$ cat src/rtl/imm_narrow.sv
// imm_narrow: packs a W-bit signed value into an N-bit signed immediate field.
// The result is flagged as fitting when sign-extending the N-bit field back to
// W bits reproduces the input exactly. Two-stage valid/ready pipeline with
// overflow statistics.
//
// Optional feature (compile-time macro IMM_NARROW_SATURATE_EN):
//   defined   - a non-fitting value clamps to the N-bit extreme of its sign
//   undefined - a non-fitting value is truncated to its low N bits
// The fit flag and the statistics are identical in both builds.
module imm_narrow #(
    parameter int N     = 7,
    parameter int W     = 16,
    parameter int CNT_W = 8
) (
    input  logic             clk,
    input  logic             rst_n,
    input  logic             in_valid,
    output logic             in_ready,
    input  logic [W-1:0]     in_data,
    output logic             out_valid,
    input  logic             out_ready,
    output logic [N-1:0]     out_data,
    output logic             out_fit,
    output logic [CNT_W-1:0] ovf_count,
    output logic             ovf_sticky,
    input  logic             clr_stats
);

    // Bits that must all agree for the value to be representable: the N-1th
    // bit (sign of the narrow field) up to the top bit of the wide value.
    localparam int HI_W = W - N + 1;

    // ------------------------------------------------------------------
    // Representability check on the incoming word
    // ------------------------------------------------------------------
    logic [HI_W-1:0] upper_bits;
    logic            in_fit;

    generate
        for (genvar gi = 0; gi < HI_W; gi++) begin : g_upper
            assign upper_bits[gi] = in_data[N-1+gi];
        end
    endgenerate

    // All ones or all zeros means sign-extension round-trips exactly.
    assign in_fit = (&upper_bits) | ~(|upper_bits);

    // ------------------------------------------------------------------
    // Pipeline state
    // ------------------------------------------------------------------
    // S1 keeps only what S2 needs: the low N bits, the fit flag and (for the
    // clamping build) the sign of the wide value. The discarded middle bits
    // carry no information once the fit flag has been computed.
    logic             s1_valid_reg;
    logic [N-1:0]     s1_low_reg;
    logic             s1_fit_reg;
`ifdef IMM_NARROW_SATURATE_EN
    logic             s1_neg_reg;
`endif

    logic             s2_valid_reg;
    logic [N-1:0]     s2_data_reg;
    logic             s2_fit_reg;

    logic [CNT_W-1:0] ovf_count_reg;
    logic [CNT_W-1:0] ovf_count_next;
    logic             ovf_sticky_reg;
    logic             ovf_sticky_next;

    logic             s1_take;
    logic             s2_take;
    logic             in_xfer;
    logic             out_xfer;
    logic [N-1:0]     narrow_next;

    // ------------------------------------------------------------------
    // Handshake / advance conditions
    // ------------------------------------------------------------------
    // A stage may load when it is empty or its contents move on this cycle.
    assign s2_take  = ~s2_valid_reg | out_ready;
    assign s1_take  = ~s1_valid_reg | s2_take;
    assign in_ready = s1_take;
    assign in_xfer  = in_valid & s1_take;
    assign out_xfer = s2_valid_reg & out_ready;

    // ------------------------------------------------------------------
    // Narrowing of the S1 word into the N-bit field
    // ------------------------------------------------------------------
`ifdef IMM_NARROW_SATURATE_EN
    localparam logic [N-1:0] SAT_POS = {1'b0, {(N-1){1'b1}}};
    localparam logic [N-1:0] SAT_NEG = {1'b1, {(N-1){1'b0}}};

    // Fitting words pass through; out-of-range words clamp by sign.
    always_comb begin
        narrow_next = s1_low_reg;
        if (!s1_fit_reg) begin
            narrow_next = s1_neg_reg ? SAT_NEG : SAT_POS;
        end
    end
`else
    // Plain truncation: the low N bits are the field.
    always_comb begin
        narrow_next = s1_low_reg;
    end
`endif

    // ------------------------------------------------------------------
    // Stage 1 register: captures the accepted input word
    // ------------------------------------------------------------------
    always_ff @(posedge clk or negedge rst_n) begin
        if (!rst_n) begin
            s1_valid_reg <= 1'b0;
            s1_low_reg   <= '0;
            s1_fit_reg   <= 1'b0;
`ifdef IMM_NARROW_SATURATE_EN
            s1_neg_reg   <= 1'b0;
`endif
        end else if (s1_take) begin
            s1_valid_reg <= in_valid;
            if (in_xfer) begin
                s1_low_reg <= in_data[N-1:0];
                s1_fit_reg <= in_fit;
`ifdef IMM_NARROW_SATURATE_EN
                s1_neg_reg <= in_data[W-1];
`endif
            end
        end
    end

    // ------------------------------------------------------------------
    // Stage 2 register: holds the result until the consumer takes it
    // ------------------------------------------------------------------
    always_ff @(posedge clk or negedge rst_n) begin
        if (!rst_n) begin
            s2_valid_reg <= 1'b0;
            s2_data_reg  <= '0;
            s2_fit_reg   <= 1'b0;
        end else if (s2_take) begin
            s2_valid_reg <= s1_valid_reg;
            if (s1_valid_reg) begin
                s2_data_reg <= narrow_next;
                s2_fit_reg  <= s1_fit_reg;
            end
        end
    end

    // ------------------------------------------------------------------
    // Overflow statistics: count delivered non-fitting results, clear wins
    // ------------------------------------------------------------------
    always_comb begin
        ovf_count_next  = ovf_count_reg;
        ovf_sticky_next = ovf_sticky_reg;
        if (clr_stats) begin
            ovf_count_next  = '0;
            ovf_sticky_next = 1'b0;
        end else if (out_xfer && !s2_fit_reg) begin
            ovf_sticky_next = 1'b1;
            if (ovf_count_reg != {CNT_W{1'b1}}) begin
                ovf_count_next = ovf_count_reg + CNT_W'(1);
            end
        end
    end

    // Statistics state register.
    always_ff @(posedge clk or negedge rst_n) begin
        if (!rst_n) begin
            ovf_count_reg  <= '0;
            ovf_sticky_reg <= 1'b0;
        end else begin
            ovf_count_reg  <= ovf_count_next;
            ovf_sticky_reg <= ovf_sticky_next;
        end
    end

    // ------------------------------------------------------------------
    // Outputs
    // ------------------------------------------------------------------
    assign out_valid  = s2_valid_reg;
    assign out_data   = s2_data_reg;
    assign out_fit    = s2_fit_reg;
    assign ovf_count  = ovf_count_reg;
    assign ovf_sticky = ovf_sticky_reg;

endmodule

$ cat config.mk
export PLATFORM = asap7
export DESIGN_NAME = imm_narrow
export DESIGN_NICKNAME = d
export VERILOG_FILES = /design/src/rtl/imm_narrow.sv
export SDC_FILE = /design/constraint.sdc
export NUM_CORES = 1
export LEC_CHECK = 0
export BUFFER_PORTS_ARGS = -buffer_cell BUFx2_ASAP7_75t_R
export CAP_MARGIN = 20
export CORE_UTILIZATION = 30
export CORNER = TC
export CTS_CLUSTER_DIAMETER = 20
export DETAILED_ROUTE_END_ITERATION = 8
export PLACE_DENSITY_LB_ADDON = 0.12
export REMOVE_ABC_BUFFERS = 1
export SYNTH_ARGS = -nofsm -noshare
export SYNTH_HDL_FRONTEND = slang
export SYNTH_SLANG_ARGS = --single-unit
$ cat constraint.sdc
# times in ps, capacitances in fF
create_clock -name clk -period 800 [get_ports clk]
set_clock_uncertainty 20 [all_clocks]
set_input_delay 0 -clock clk [delete_from_list [all_inputs] [get_ports clk]]
set_output_delay 0 -clock clk [all_outputs]
set_load 5 [all_outputs]
### Yosys cells after proc, flatten, opt, wreduce, memory -nomap -nowiden

Cells that the tools add are included.

| storage, ports and cells | value |
|---|---|
| register bits after elaboration | 27 |
| bits of input ports | 21 |
| output and inout port bits | 19 |

| cells by class | value |
|---|---|
| $add $sub $neg | 1 |
| equal/unequal tests | 1 |
| muxes and demuxes | 5 |
| bitwise operators | 8 |
| reductions and logical operators | 9 |

Operators by type and width:

| kind | count |
|---|---|
| two-way mux 8 bit | 3 |
| AND reduction 10 bit | 1 |
| OR reduction 10 bit | 1 |
| adder 8 x 1 -> 8 bit (second input constant) | 1 |
| != test 8 bit (second input constant) | 1 |
| AND reduction 2 bit | 3 |
| nonzero test 2 bit | 2 |
| inverter 1 bit | 3 |
| bitwise OR 1 bit | 3 |
| AND 1 bit | 2 |
| two-way mux 1 bit | 2 |
| logical AND 1 bit | 1 |
| logical NOT 1 bit | 1 |

### Depth between registers and ports, before layout

Gate-level depths: netlist of run 1.

| logic depth | value |
|---|---|
| depth after elaboration | 5 |
| mapped depth | 7 |
| gate-level depth less buffers | 4 |

### Worst setup path after synthesis of run 1

OpenSTA, ideal clock, no wires.

| timing path | value |
|---|---|
| kind | register to register |
| from | register ovf_count_reg[3], in the netlist ovf_count[3] |
| to | register ovf_count_reg[5], in the netlist ovf_count[5] |
| arrival | 235.5 ps |
| path slack | 535.9 ps |
| stages on the path, launching flop included | 5 |
| clock period less this slack | 264.1 ps |
| cells stage by stage | DFFASRHQNx1 > OR5x1 > OR4x1 > OR2x2 > OA211x2 |

| on the way | value |
|---|---|
| longest elaborated chain between the ends | 4 |
| elaborated cells on any way between the ends | 7 |
| classes of those cells | add/sub (1); eq/ne (1); mux (3); reduce/logical (2) |

Ends and longest elaborated chain:

| item | RTL line | RTL |
|---|---|---|
| start: declaration | 65 | `logic [CNT_W-1:0] ovf_count_reg;` |
| start signal: assignment | 170 | `ovf_count_reg <= ovf_count_next;` |
| adder 8 x 1 -> 8 bit | 159 | `ovf_count_next = ovf_count_reg + CNT_W'(1);` |
| two-way mux 8 bit | 158 | `if (ovf_count_reg != {CNT_W{1'b1}}) begin` |
| two-way mux 8 bit | 156 | `end else if (out_xfer && !s2_fit_reg) begin` |
| two-way mux 8 bit | 153 | `if (clr_stats) begin` |

Several ways; a longest one is shown, not always the timed one. The select of a mux whose other input is x is not followed.
A chain may end at the register's enable or synchronous reset.

### Worst setup path in the final report of run 1

| timing path | value |
|---|---|
| from | register s2_valid_reg, in the netlist out_valid |
| to | register s1_fit_reg |

| on the way | value |
|---|---|
| longest elaborated chain between the ends | 5 |

Ends and longest elaborated chain:

| item | RTL line | RTL |
|---|---|---|
| start: declaration | 61 | `logic s2_valid_reg;` |
| start signal: assignment | 139 | `s2_valid_reg <= s1_valid_reg;` |
| inverter 1 bit * | 80 | `assign s2_take = ~s2_valid_reg \| out_ready;` |
| bitwise OR 1 bit * | 80 |  |
| bitwise OR 1 bit * | 81 | `assign s1_take = ~s1_valid_reg \| s2_take;` |
| AND 1 bit | 83 | `assign in_xfer = in_valid & s1_take;` |
| AND reduction 2 bit (no line) * | n/a |  |
| end signal: assignment | 122 | `s1_fit_reg <= in_fit;` |
| end: declaration | 56 | `logic s1_fit_reg;` |

Every way passes the cells marked *; elsewhere a longest branch is shown, timed or not.

==> impl_metrics.json, run 1 <==
{
  "drt-m2-wl_um": 152,
  "hold_buffers": 54,
  "finalCritPeriodShare_pct": 40.08,
  "vdd_ir_drop_max_uv": 785.4,
  "postSynthAreaPerCell_um2": 0.1485,
  "die_x_um": 9.960,
  "highest_layer": "M5",
  "grtUsageTotal_pct": 4.765,
  "dp.cells": 247,
  "routed_via_density": 5.289,
  "dr_wl_m4_um": 37,
  "globalplace.congestion": 0.5086,
  "clock-root-buffer": "BUFx2",
  "finalPower_mw": 0.08698,
  "synthFlopType": "DFFASRHQNx1",
  "cpMaxStageDelayCell": "DFFASRHQNx1",
  "firstDrtPassIters": 2,
  "rsz0062_at_grt": "no",
  "route.detailed.drc": 0,
  "yosys-top-cells-count": "27 x DFFASRHQNx1, 21 x INVx1, 12 x NAND2x1",
  "design_area_um2": 28.56,
  "core_um2": 61.73,
  "synthDistinctLibCells": 22,
  "ant_nets": 0,
  "netlist_area_um2": 19.01,
  "crit_chain": "OR3x1, AND2x2, OA211x2, BUFx2, AOI21x1, BUFx2",
  "clock_path_buffers": 2,
  "initial_core_util_pct": 30.80,
  "fmax_mhz": 3119,
  "dpl_cell_area_um2": 24.33,
  "gr-total-overflow": 0,
  "arrival_ps": 338,
  "num_antenna_cells": 0,
  "hold_viol": 0,
  "slew_violations": 0,
  "holdCritPathClass": "input pin to register",
  "setup_ws_ps": 479.4,
  "wl_m3_um": 170,
  "synthToLayoutAreaGrowth_pct": 50.23,
  "vias": 1613,
  "synth_seq_cells": 27,
  "worstPathRequired_ps": 818,
  "ys_warn_count": 1,
  "finalNetCount": 269,
  "slowest_delay_ps": 92,
  "wirelength_um": 375,
  "io_pins": 40,
  "cts.clk_slew.worst_paths_ps": 45,
  "rows": 29,
  "crit_top_cell": "BUFx2",
  "max_slew_margin_pct": 56.68,
  "drv_cap": 0,
  "initialDrtViolationCount": 44,
  "power_density_nw_per_um2": 3045,
  "cts.sinks": 27,
  "pre_cts_ws_ps": 515.6,
  "synth_area_leader_cell": "DFFASRHQNx1",
  "cts_buffers": 3,
  "clk_latency_ps": 51,
  "cts_htree_levels": 1,
  "hpwl_um": 271.2,
  "seq_area_frac_synth_pct": 53.83,
  "period_minus_slack_ps": 320.6,
  "wl_per_cell_um": 1.230,
  "startpoint_type": "register",
  "die_height_um": 9.960,
  "postCtsSetupBuffers": 0,
  "yosysMostFrequentCell": "DFFASRHQNx1",
  "netlist.area_leader.share_pct": 53.83,
  "grt_pass1_vias": 1490,
  "synth_area_leaders": "DFFASRHQNx1 54%, NAND2x1 5.5%, INVx1 4.8%",
  "placement.io_buffers": 39,
  "outcome": "complete, no violations",
  "cp_max_fo": 13,
  "finalSetupViolations": 0,
  "grt_max_degree": 28,
  "worst_pin_slew_ps": 138.6,
  "cts_tree": "built",
  "synthCells": 128,
  "synth-async-reset-ratio_pct": 100.0,
  "path_class": "register to register",
  "finalSetupTns_ps": 0,
  "cts_resized": 0,
  "final_cell_count_no_fill": 305,
  "largest_reg_flops": 8,
  "drive_above_1_share_pct": 46.96,
  "grt_pass1_wl_um": 629,
  "cp-end-kind": "register",
  "die_area_um2": 99.20,
  "power.static_leakage_nw": 19.24
}
[path summary, 6_finish.rpt]
kind	start	to	slack, ps	cells past startpoint
worst min-delay path	in_valid	s1_fit_reg	3	6
max in group asynchronous	rst_n	narrow_next[1]	728	5
worst max-delay path	out_valid	s1_fit_reg	479	6
worst max register to register	out_valid	s1_fit_reg	479	6
worst min register to register	ovf_count[7]	ovf_count[7]	41	1
min in group asynchronous	rst_n	out_data[5]	3	5
[routing by layer]
metal,vias up,global-route usage (%)
M1,639,-
M2,870,10.79
M3,84,8.560
M4,20,2.260
M5,0,1.885
M6,0,0
M7,-,0
[per-stage QoR]
stage / hold WS [ps] / utilization [%]
floorplan: -41.16 / -
detailed placement: -3.348 / 39.42
CTS: 2.516 / 46.27
global route: 2.534 / 46.27
global placement: -3.034 / 39.42
finish: 2.716 / 46.27
[cell type report]
cell class | instances | area [um^2]
sequential | 27 | 10.24
inverter | 22 | 0.9769
clock buffer | 4 | 0.2916
timing repair buffer | 93 | 6.780
multi-input combinational | 74 | 7.407
tap | 58 | 1.691
fill | 346 | 33.17
tie | 27 | 1.181
[layout by cell type, fill, tap and decap left out, drive strengths merged]
cell	netlist	routed
AND2	1	1
AND3	3	3
AND4	2	2
AO21	6	6
AOI21	4	4
BUF	4	97
DFFASRHQN	27	27
INV	22	22
NAND2	12	12
NAND3	1	1
NOR2	7	7
OA21	9	9
OA211	5	5
OAI21	7	7
OR2	2	2
OR3	5	5
OR4	7	7
OR5	3	3
TIEHI	1	27
[cells by family (layout without fill, tap and decap cells)]
logic type	Yosys count	after routing	share of synthesized area, %
and+or+nand+nor	43	43	21.55
AOI/OAI and AO/OA	31	31	17.41
DFF	27	27	53.83
buffers and inverters	26	119	6.979
other	1	27	0.2301
[report_power, final]
group | leakage, nW | internal [mW] | switching, mW
sequential | 4.55 | 0.0362 | 0.00313
combinational | 14.4 | 0.0141 | 0.0167
clock | 0.273 | 0.00513 | 0.0116
[worst max-delay path, delay by kind of cell (launching register included)]
| family | cells | cell delay [ps] |
|---|---|---|
| compound gates | 2 | 61 |
| buf+inv | 2 | 40 |
| flops | 1 | 92 |
| simple gates | 2 | 94 |
No activity file was read; power rests on OpenSTA's default activity.
==> inputs of run 2 (changes only) <==
- ABC_AREA: default -> 1
- clock period: 800 -> 315 ps (I/O delays scaled with it)
==> run 2 against run 1 <==
- setup slack worse by 460 ps
- critical path depth stayed put
- register-to-register slack worse by 460 ps
- combinational power grew to 3.1 times the previous value
- sequential power grew to 2.6 times the previous value
- via count is 5.8% higher
- critical endpoint is now ovf_count[3]
- highest routed layer unchanged
==> impl_metrics.json, run 2 <==
{
  "finalSetupViolations": 0,
  "arrival_ps": 311,
  "grtUsageTotal_pct": 4.984,
  "synthToLayoutAreaGrowth_pct": 42.49,
  "cts_resized": 0,
  "clk_latency_ps": 53,
  "die_x_um": 10.62,
  "netlist_area_um2": 22.31,
  "ff2ff_path_depth": 6,
  "postCtsSetupBuffers": 0,
  "vdd_ir_drop_max_uv": 1828,
  "cts.sinks": 27,
  "synth_compound_area_share_pct": 20.46,
  "ant_nets": 0,
  "vias": 1706,
  "finalCritPeriodShare_pct": 93.10,
  "initialDrtViolationCount": 26,
  "synthCells": 162,
  "holdCritPathClass": "input pin to asynchronous set/reset pin",
  "largest_reg_flops": 8,
  "power.static_leakage_nw": 21.19,
  "synthFlopType": "DFFASRHQNx1",
  "grt_max_degree": 28,
  "seq_area_frac_synth_pct": 45.88,
  "slew_violations": 0,
  "drive_above_1_share_pct": 40.93,
  "initial_core_util_pct": 31.04,
  "clock-root-buffer": "BUFx2",
  "cp_max_fo": 6,
  "synth-xor-area-share_pct": 0.7190,
  "fin_util_pct": 44.23,
  "clock_path_buffers": 2,
  "netlist.area_leader.share_pct": 45.88,
  "die_height_um": 10.62,
  "synthDistinctLibCells": 22,
  "firstDrtPassIters": 2,
  "startpoint_type": "register",
  "gr-total-overflow": 0,
  "cp-end-kind": "register",
  "finalSetupTns_ps": 0,
  "synth_area_leader_cell": "DFFASRHQNx1",
  "dpl_cell_area_um2": 27.40,
  "period_minus_slack_ps": 293.3,
  "worstPathRequired_ps": 333,
  "synth_comb_area_leader": "simple AND/OR/NAND/NOR gates",
  "rsz0062_at_grt": "no",
  "die_area_um2": 112.8,
  "synth-async-reset-ratio_pct": 100.0,
  "drv_cap": 0,
  "wirelength_um": 423,
  "num_antenna_cells": 0,
  "finalNetCount": 303,
  "outcome": "complete, no violations",
  "synth_fa_ha_area_share_pct": 0,
  "route.detailed.drc": 0,
  "wl_per_cell_um": 1.233,
  "hpwl_um": 309.9,
  "ys_warn_count": 1,
  "postSynthAreaPerCell_um2": 0.1377,
  "io_pins": 40,
  "cts.clk_slew.worst_paths_ps": 49,
  "rows": 31,
  "cts_buffers": 3,
  "power_density_nw_per_um2": 7613,
  "final_cell_mix": "98 x BUFx2, 27 x AO21x1, 27 x DFFASRHQNx1, 27 x TIEHIx1, 25 x NOR2x1",
  "grt_pass1_vias": 1716,
  "worst_pin_slew_ps": 140.8,
  "placement.io_buffers": 39,
  "yosys-top-cells-count": "27 x AO21x1, 27 x DFFASRHQNx1, 25 x NOR2x1",
  "grt_pass1_wl_um": 727,
  "core_um2": 71.86,
  "max_slew_margin_pct": 55.99,
  "globalplace.congestion": 0.5089,
  "synth_area_leaders": "DFFASRHQNx1 46%, AO21x1 11%, NOR2x1 9.8%",
  "cts_tree": "built",
  "hold_viol": 0,
  "cts_htree_levels": 1,
  "hold_buffers": 56,
  "synth_seq_cells": 27,
  "synth_simple_gate_area_share_pct": 23.53,
  "path_class": "register to register",
  "fmax_mhz": 3410,
  "design_area_um2": 31.78,
  "routed_via_density": 4.974,
  "layout_commonest_cell": "BUFx2"
}
## run 2: cell types whose count changed after synthesis, sizes merged, moves of 4 or more
cell and delta:
INV +5, OAI21 +8, OR4 -7, OA21 -8, AO21 +21, NOR2 +20, OA211 -5, OR3 -4
AND2 +4
## run 2: kinds of logic (layout without fill, tap and decap cells)
group | count (synthesis) | in the layout
AOI/OAI and AO/OA | 46 | 46
xor gates and xnor gates | 1 | 1
buffers and inverters | 34 | 127
DFF | 27 | 27
other | 1 | 27
and+or+nand+nor | 53 | 53
## run 2: per-layer routing
layer / vias up / routed length [um] / GRT usage (%)
M5: 0 / 15 / 1.925
M3: 70 / 205 / 9.961
M6: 0 / 0 / 0
M7: - / 0 / 0
M4: 21 / 35 / 1.851
M2: 898 / 167 / 10.58
M1: 717 / - / -
## run 2: area by class of cell
class,instances,area [um^2]
clock inverters,1,0.08748
fillers,412,40.08
clock buffers,3,0.2187
well taps,62,1.808
flip-flops and latches,27,10.24
inverters,27,1.268
multi-input cells,100,9.973
repair buffers,96,7.013
tie cells,27,1.181
## run 2: worst paths after layout
| path | start | endpoint | slack [ps] |
|---|---|---|---|
| setup / recovery | ovf_count[1] | ovf_count[3] | 22 |
| hold / removal | rst_n | ovf_count[1] | 3 |
| setup reg to reg | ovf_count[1] | ovf_count[3] | 22 |
| hold reg to reg | out_data[3] | out_data[3] | 47 |
| max in group asynchronous | rst_n | ovf_count[0] | 243 |
| min in group clk | out_ready | s1_valid_reg | 3 |
## run 2: worst max-delay path, cell delays in order (launching register included)
cell and delay, ps:
DFFASRHQNx1 88, NOR2x2 29, NAND2x2 28, NOR2x2 19, AO21x1 47, OAI21x1 22, BUFx2 22
## run 2: power breakdown
group | leakage, nW | switching (mW) | internal, mW | total [mW]
clock network | 0.307 | 0.0319 | 0.0116 | 0.0435
registers | 4.42 | 0.0101 | 0.0921 | 0.102
logic | 16.5 | 0.0547 | 0.0415 | 0.0962
total | 21.2 | 0.0967 | 0.145 | 0.242
## run 2: stage by stage
step	power (mW)	instances	hold WS, ps	setup slack (ps)
2_1_floorplan	0.1637	181	-41.16	50.02
3_3_place_gp	0.1878	283	3.956	45.82
3_5_place_dp	0.1879	283	4.064	43.78
4_1_cts	0.2448	343	0.9303	19.11
5_1_grt	0.2524	343	1.957	14.57
6_report	0.2420	343	2.749	21.72
==> inputs of run 3 (changes only) <==
- ABC_AREA: 1 -> 0
==> run 3 against run 2 <==
- non-clock buffer count stayed put
- first-iteration DRC count is 42% lower
- register-to-register slack worse by 9 ps
- clock power is 2% lower
- die area is 12% lower
- largest power group unchanged
==> impl_metrics.json, run 3 (same netlist as run 1, synthesis figures left out) <==
{
  "vias": 1636,
  "finalSetupViolations": 0,
  "drive_above_1_share_pct": 47.60,
  "clock-root-buffer": "BUFx2",
  "cp-end-kind": "register",
  "crit_top_cell": "BUFx2",
  "worstPathBufferInverterCount": 2,
  "io_pins": 40,
  "finalSetupTns_ps": 0,
  "power_density_nw_per_um2": 7705,
  "rows": 29,
  "whs_ps": 2.498,
  "grtUsageTotal_pct": 5.101,
  "initial_core_util_pct": 30.80,
  "cts.sinks": 27,
  "placement.io_buffers": 39,
  "period_minus_slack_ps": 302.4,
  "cpMaxStageDelayCell": "DFFASRHQNx1",
  "vdd_ir_drop_max_uv": 1813,
  "drv_cap": 0,
  "cts_resized": 0,
  "grt_max_degree": 28,
  "path_class": "register to register",
  "cts_tree": "built",
  "die_height_um": 9.960,
  "die_area_um2": 99.20,
  "cp_max_fo": 13,
  "initialDrtViolationCount": 15,
  "slew_violations": 0,
  "cts_buffers": 3,
  "route.detailed.drc": 0,
  "clk_latency_ps": 51,
  "grt_pass1_vias": 1584,
  "dpl_cell_area_um2": 24.51,
  "synthToLayoutAreaGrowth_pct": 51.61,
  "finalPower_mw": 0.2221,
  "startpoint_type": "register",
  "globalplace.congestion": 0.5187,
  "layout_commonest_cell": "BUFx2",
  "arrival_ps": 320,
  "holdCritPathClass": "input pin to asynchronous set/reset pin",
  "wl_per_cell_um": 1.263,
  "outcome": "complete, no violations",
  "die_x_um": 9.960,
  "grt_pass1_wl_um": 672,
  "slowest_delay_ps": 76,
  "worst_pin_slew_ps": 138.6,
  "hold_viol": 0,
  "largest_reg_flops": 8,
  "fin_util_pct": 46.69,
  "firstDrtPassIters": 2,
  "core_um2": 61.73,
  "design_area_um2": 28.82,
  "hpwl_um": 274.3,
  "routed_via_density": 5.312,
  "final_cell_mix": "97 x BUFx2, 27 x DFFASRHQNx1, 27 x TIEHIx1, 21 x INVx1, 12 x NAND2x1",
  "max_slew_margin_pct": 56.68,
  "worstPathRequired_ps": 332,
  "cts_htree_levels": 1,
  "r2r_slack_ps": 13,
  "rsz0062_at_grt": "no",
  "num_antenna_cells": 0,
  "fmax_mhz": 3307,
  "finalCritPeriodShare_pct": 95.99,
  "wirelength_um": 389,
  "power.static_leakage_nw": 19.69,
  "finalNetCount": 272,
  "gr-total-overflow": 0,
  "cp_top_family": "simple AND/OR/NAND/NOR gates",
  "clock_path_buffers": 2,
  "crit_chain": "OR3x1, AND2x2, OA211x2, BUFx2, AOI21x1, BUFx2",
  "cts.clk_slew.worst_paths_ps": 45,
  "ant_nets": 0
}
run 3: cell types whose count changed in the layout (fill, tap and decap cells not counted), sizes merged, moves of 6 or more:
cell / delta
AO21: -21
NOR2: -20
OA21: +8
OAI21: -8
OR4: +7
INV: -6
run 3: final cells by class:
cell class,instances,area (um^2)
flip-flops and latches,27,10.24
inverters,22,0.9769
tie cells,27,1.181
repair buffers,96,7.042
clock buffers,4,0.2916
multi-input cells,74,7.407
well taps,58,1.691
fillers,365,32.91
run 3: worst min-delay path, cell delays in order:
cell and delay (ps):
BUFx2 13, BUFx2 15, BUFx2 16, BUFx2 16, BUFx2 57
run 3: power breakdown:
group	internal, mW	total, mW	leakage [nW]	switching (mW)
combinational	0.0366	0.0797	14.9	0.0431
clock	0.0130	0.0428	0.273	0.0297
sequential	0.0920	0.0997	4.55	0.00760
run 3: worst paths after layout:
path                         startpoint           end  cells past startpoint
max                        s1_valid_reg    s1_fit_reg                      6
max in group asynchronous         rst_n   out_data[1]                      5
min in group clk               in_valid    s1_fit_reg                      6
max reg2reg                s1_valid_reg    s1_fit_reg                      6
min                               rst_n  ovf_count[7]                      5
min reg2reg                ovf_count[7]  ovf_count[7]                      1
run 3: layer usage:
metal | vias to the layer above | GRT usage, % | wire length [um]
M7 | - | 0 | 0
M6 | 0 | 0 | 0
M5 | 0 | 1.799 | 16
M4 | 22 | 2.136 | 33
M3 | 92 | 9.634 | 182
M2 | 877 | 11.45 | 156
M1 | 645 | - | -
run 3: per-stage QoR:
step,setup WS [ps],std cells
after global placement,46.57,249
after floorplan,20.34,150
after global routing,2.637,308
after CTS,7.775,307
final,12.64,308
after detailed placement,45.04,249
run 3: repair_timing:
item                                    4_1_cts  5_1_grt
endpoints found under the setup margin        0        1
endpoints found under the hold margin        46        0
setup buffers                                 0        1
hold buffers                                 54        0
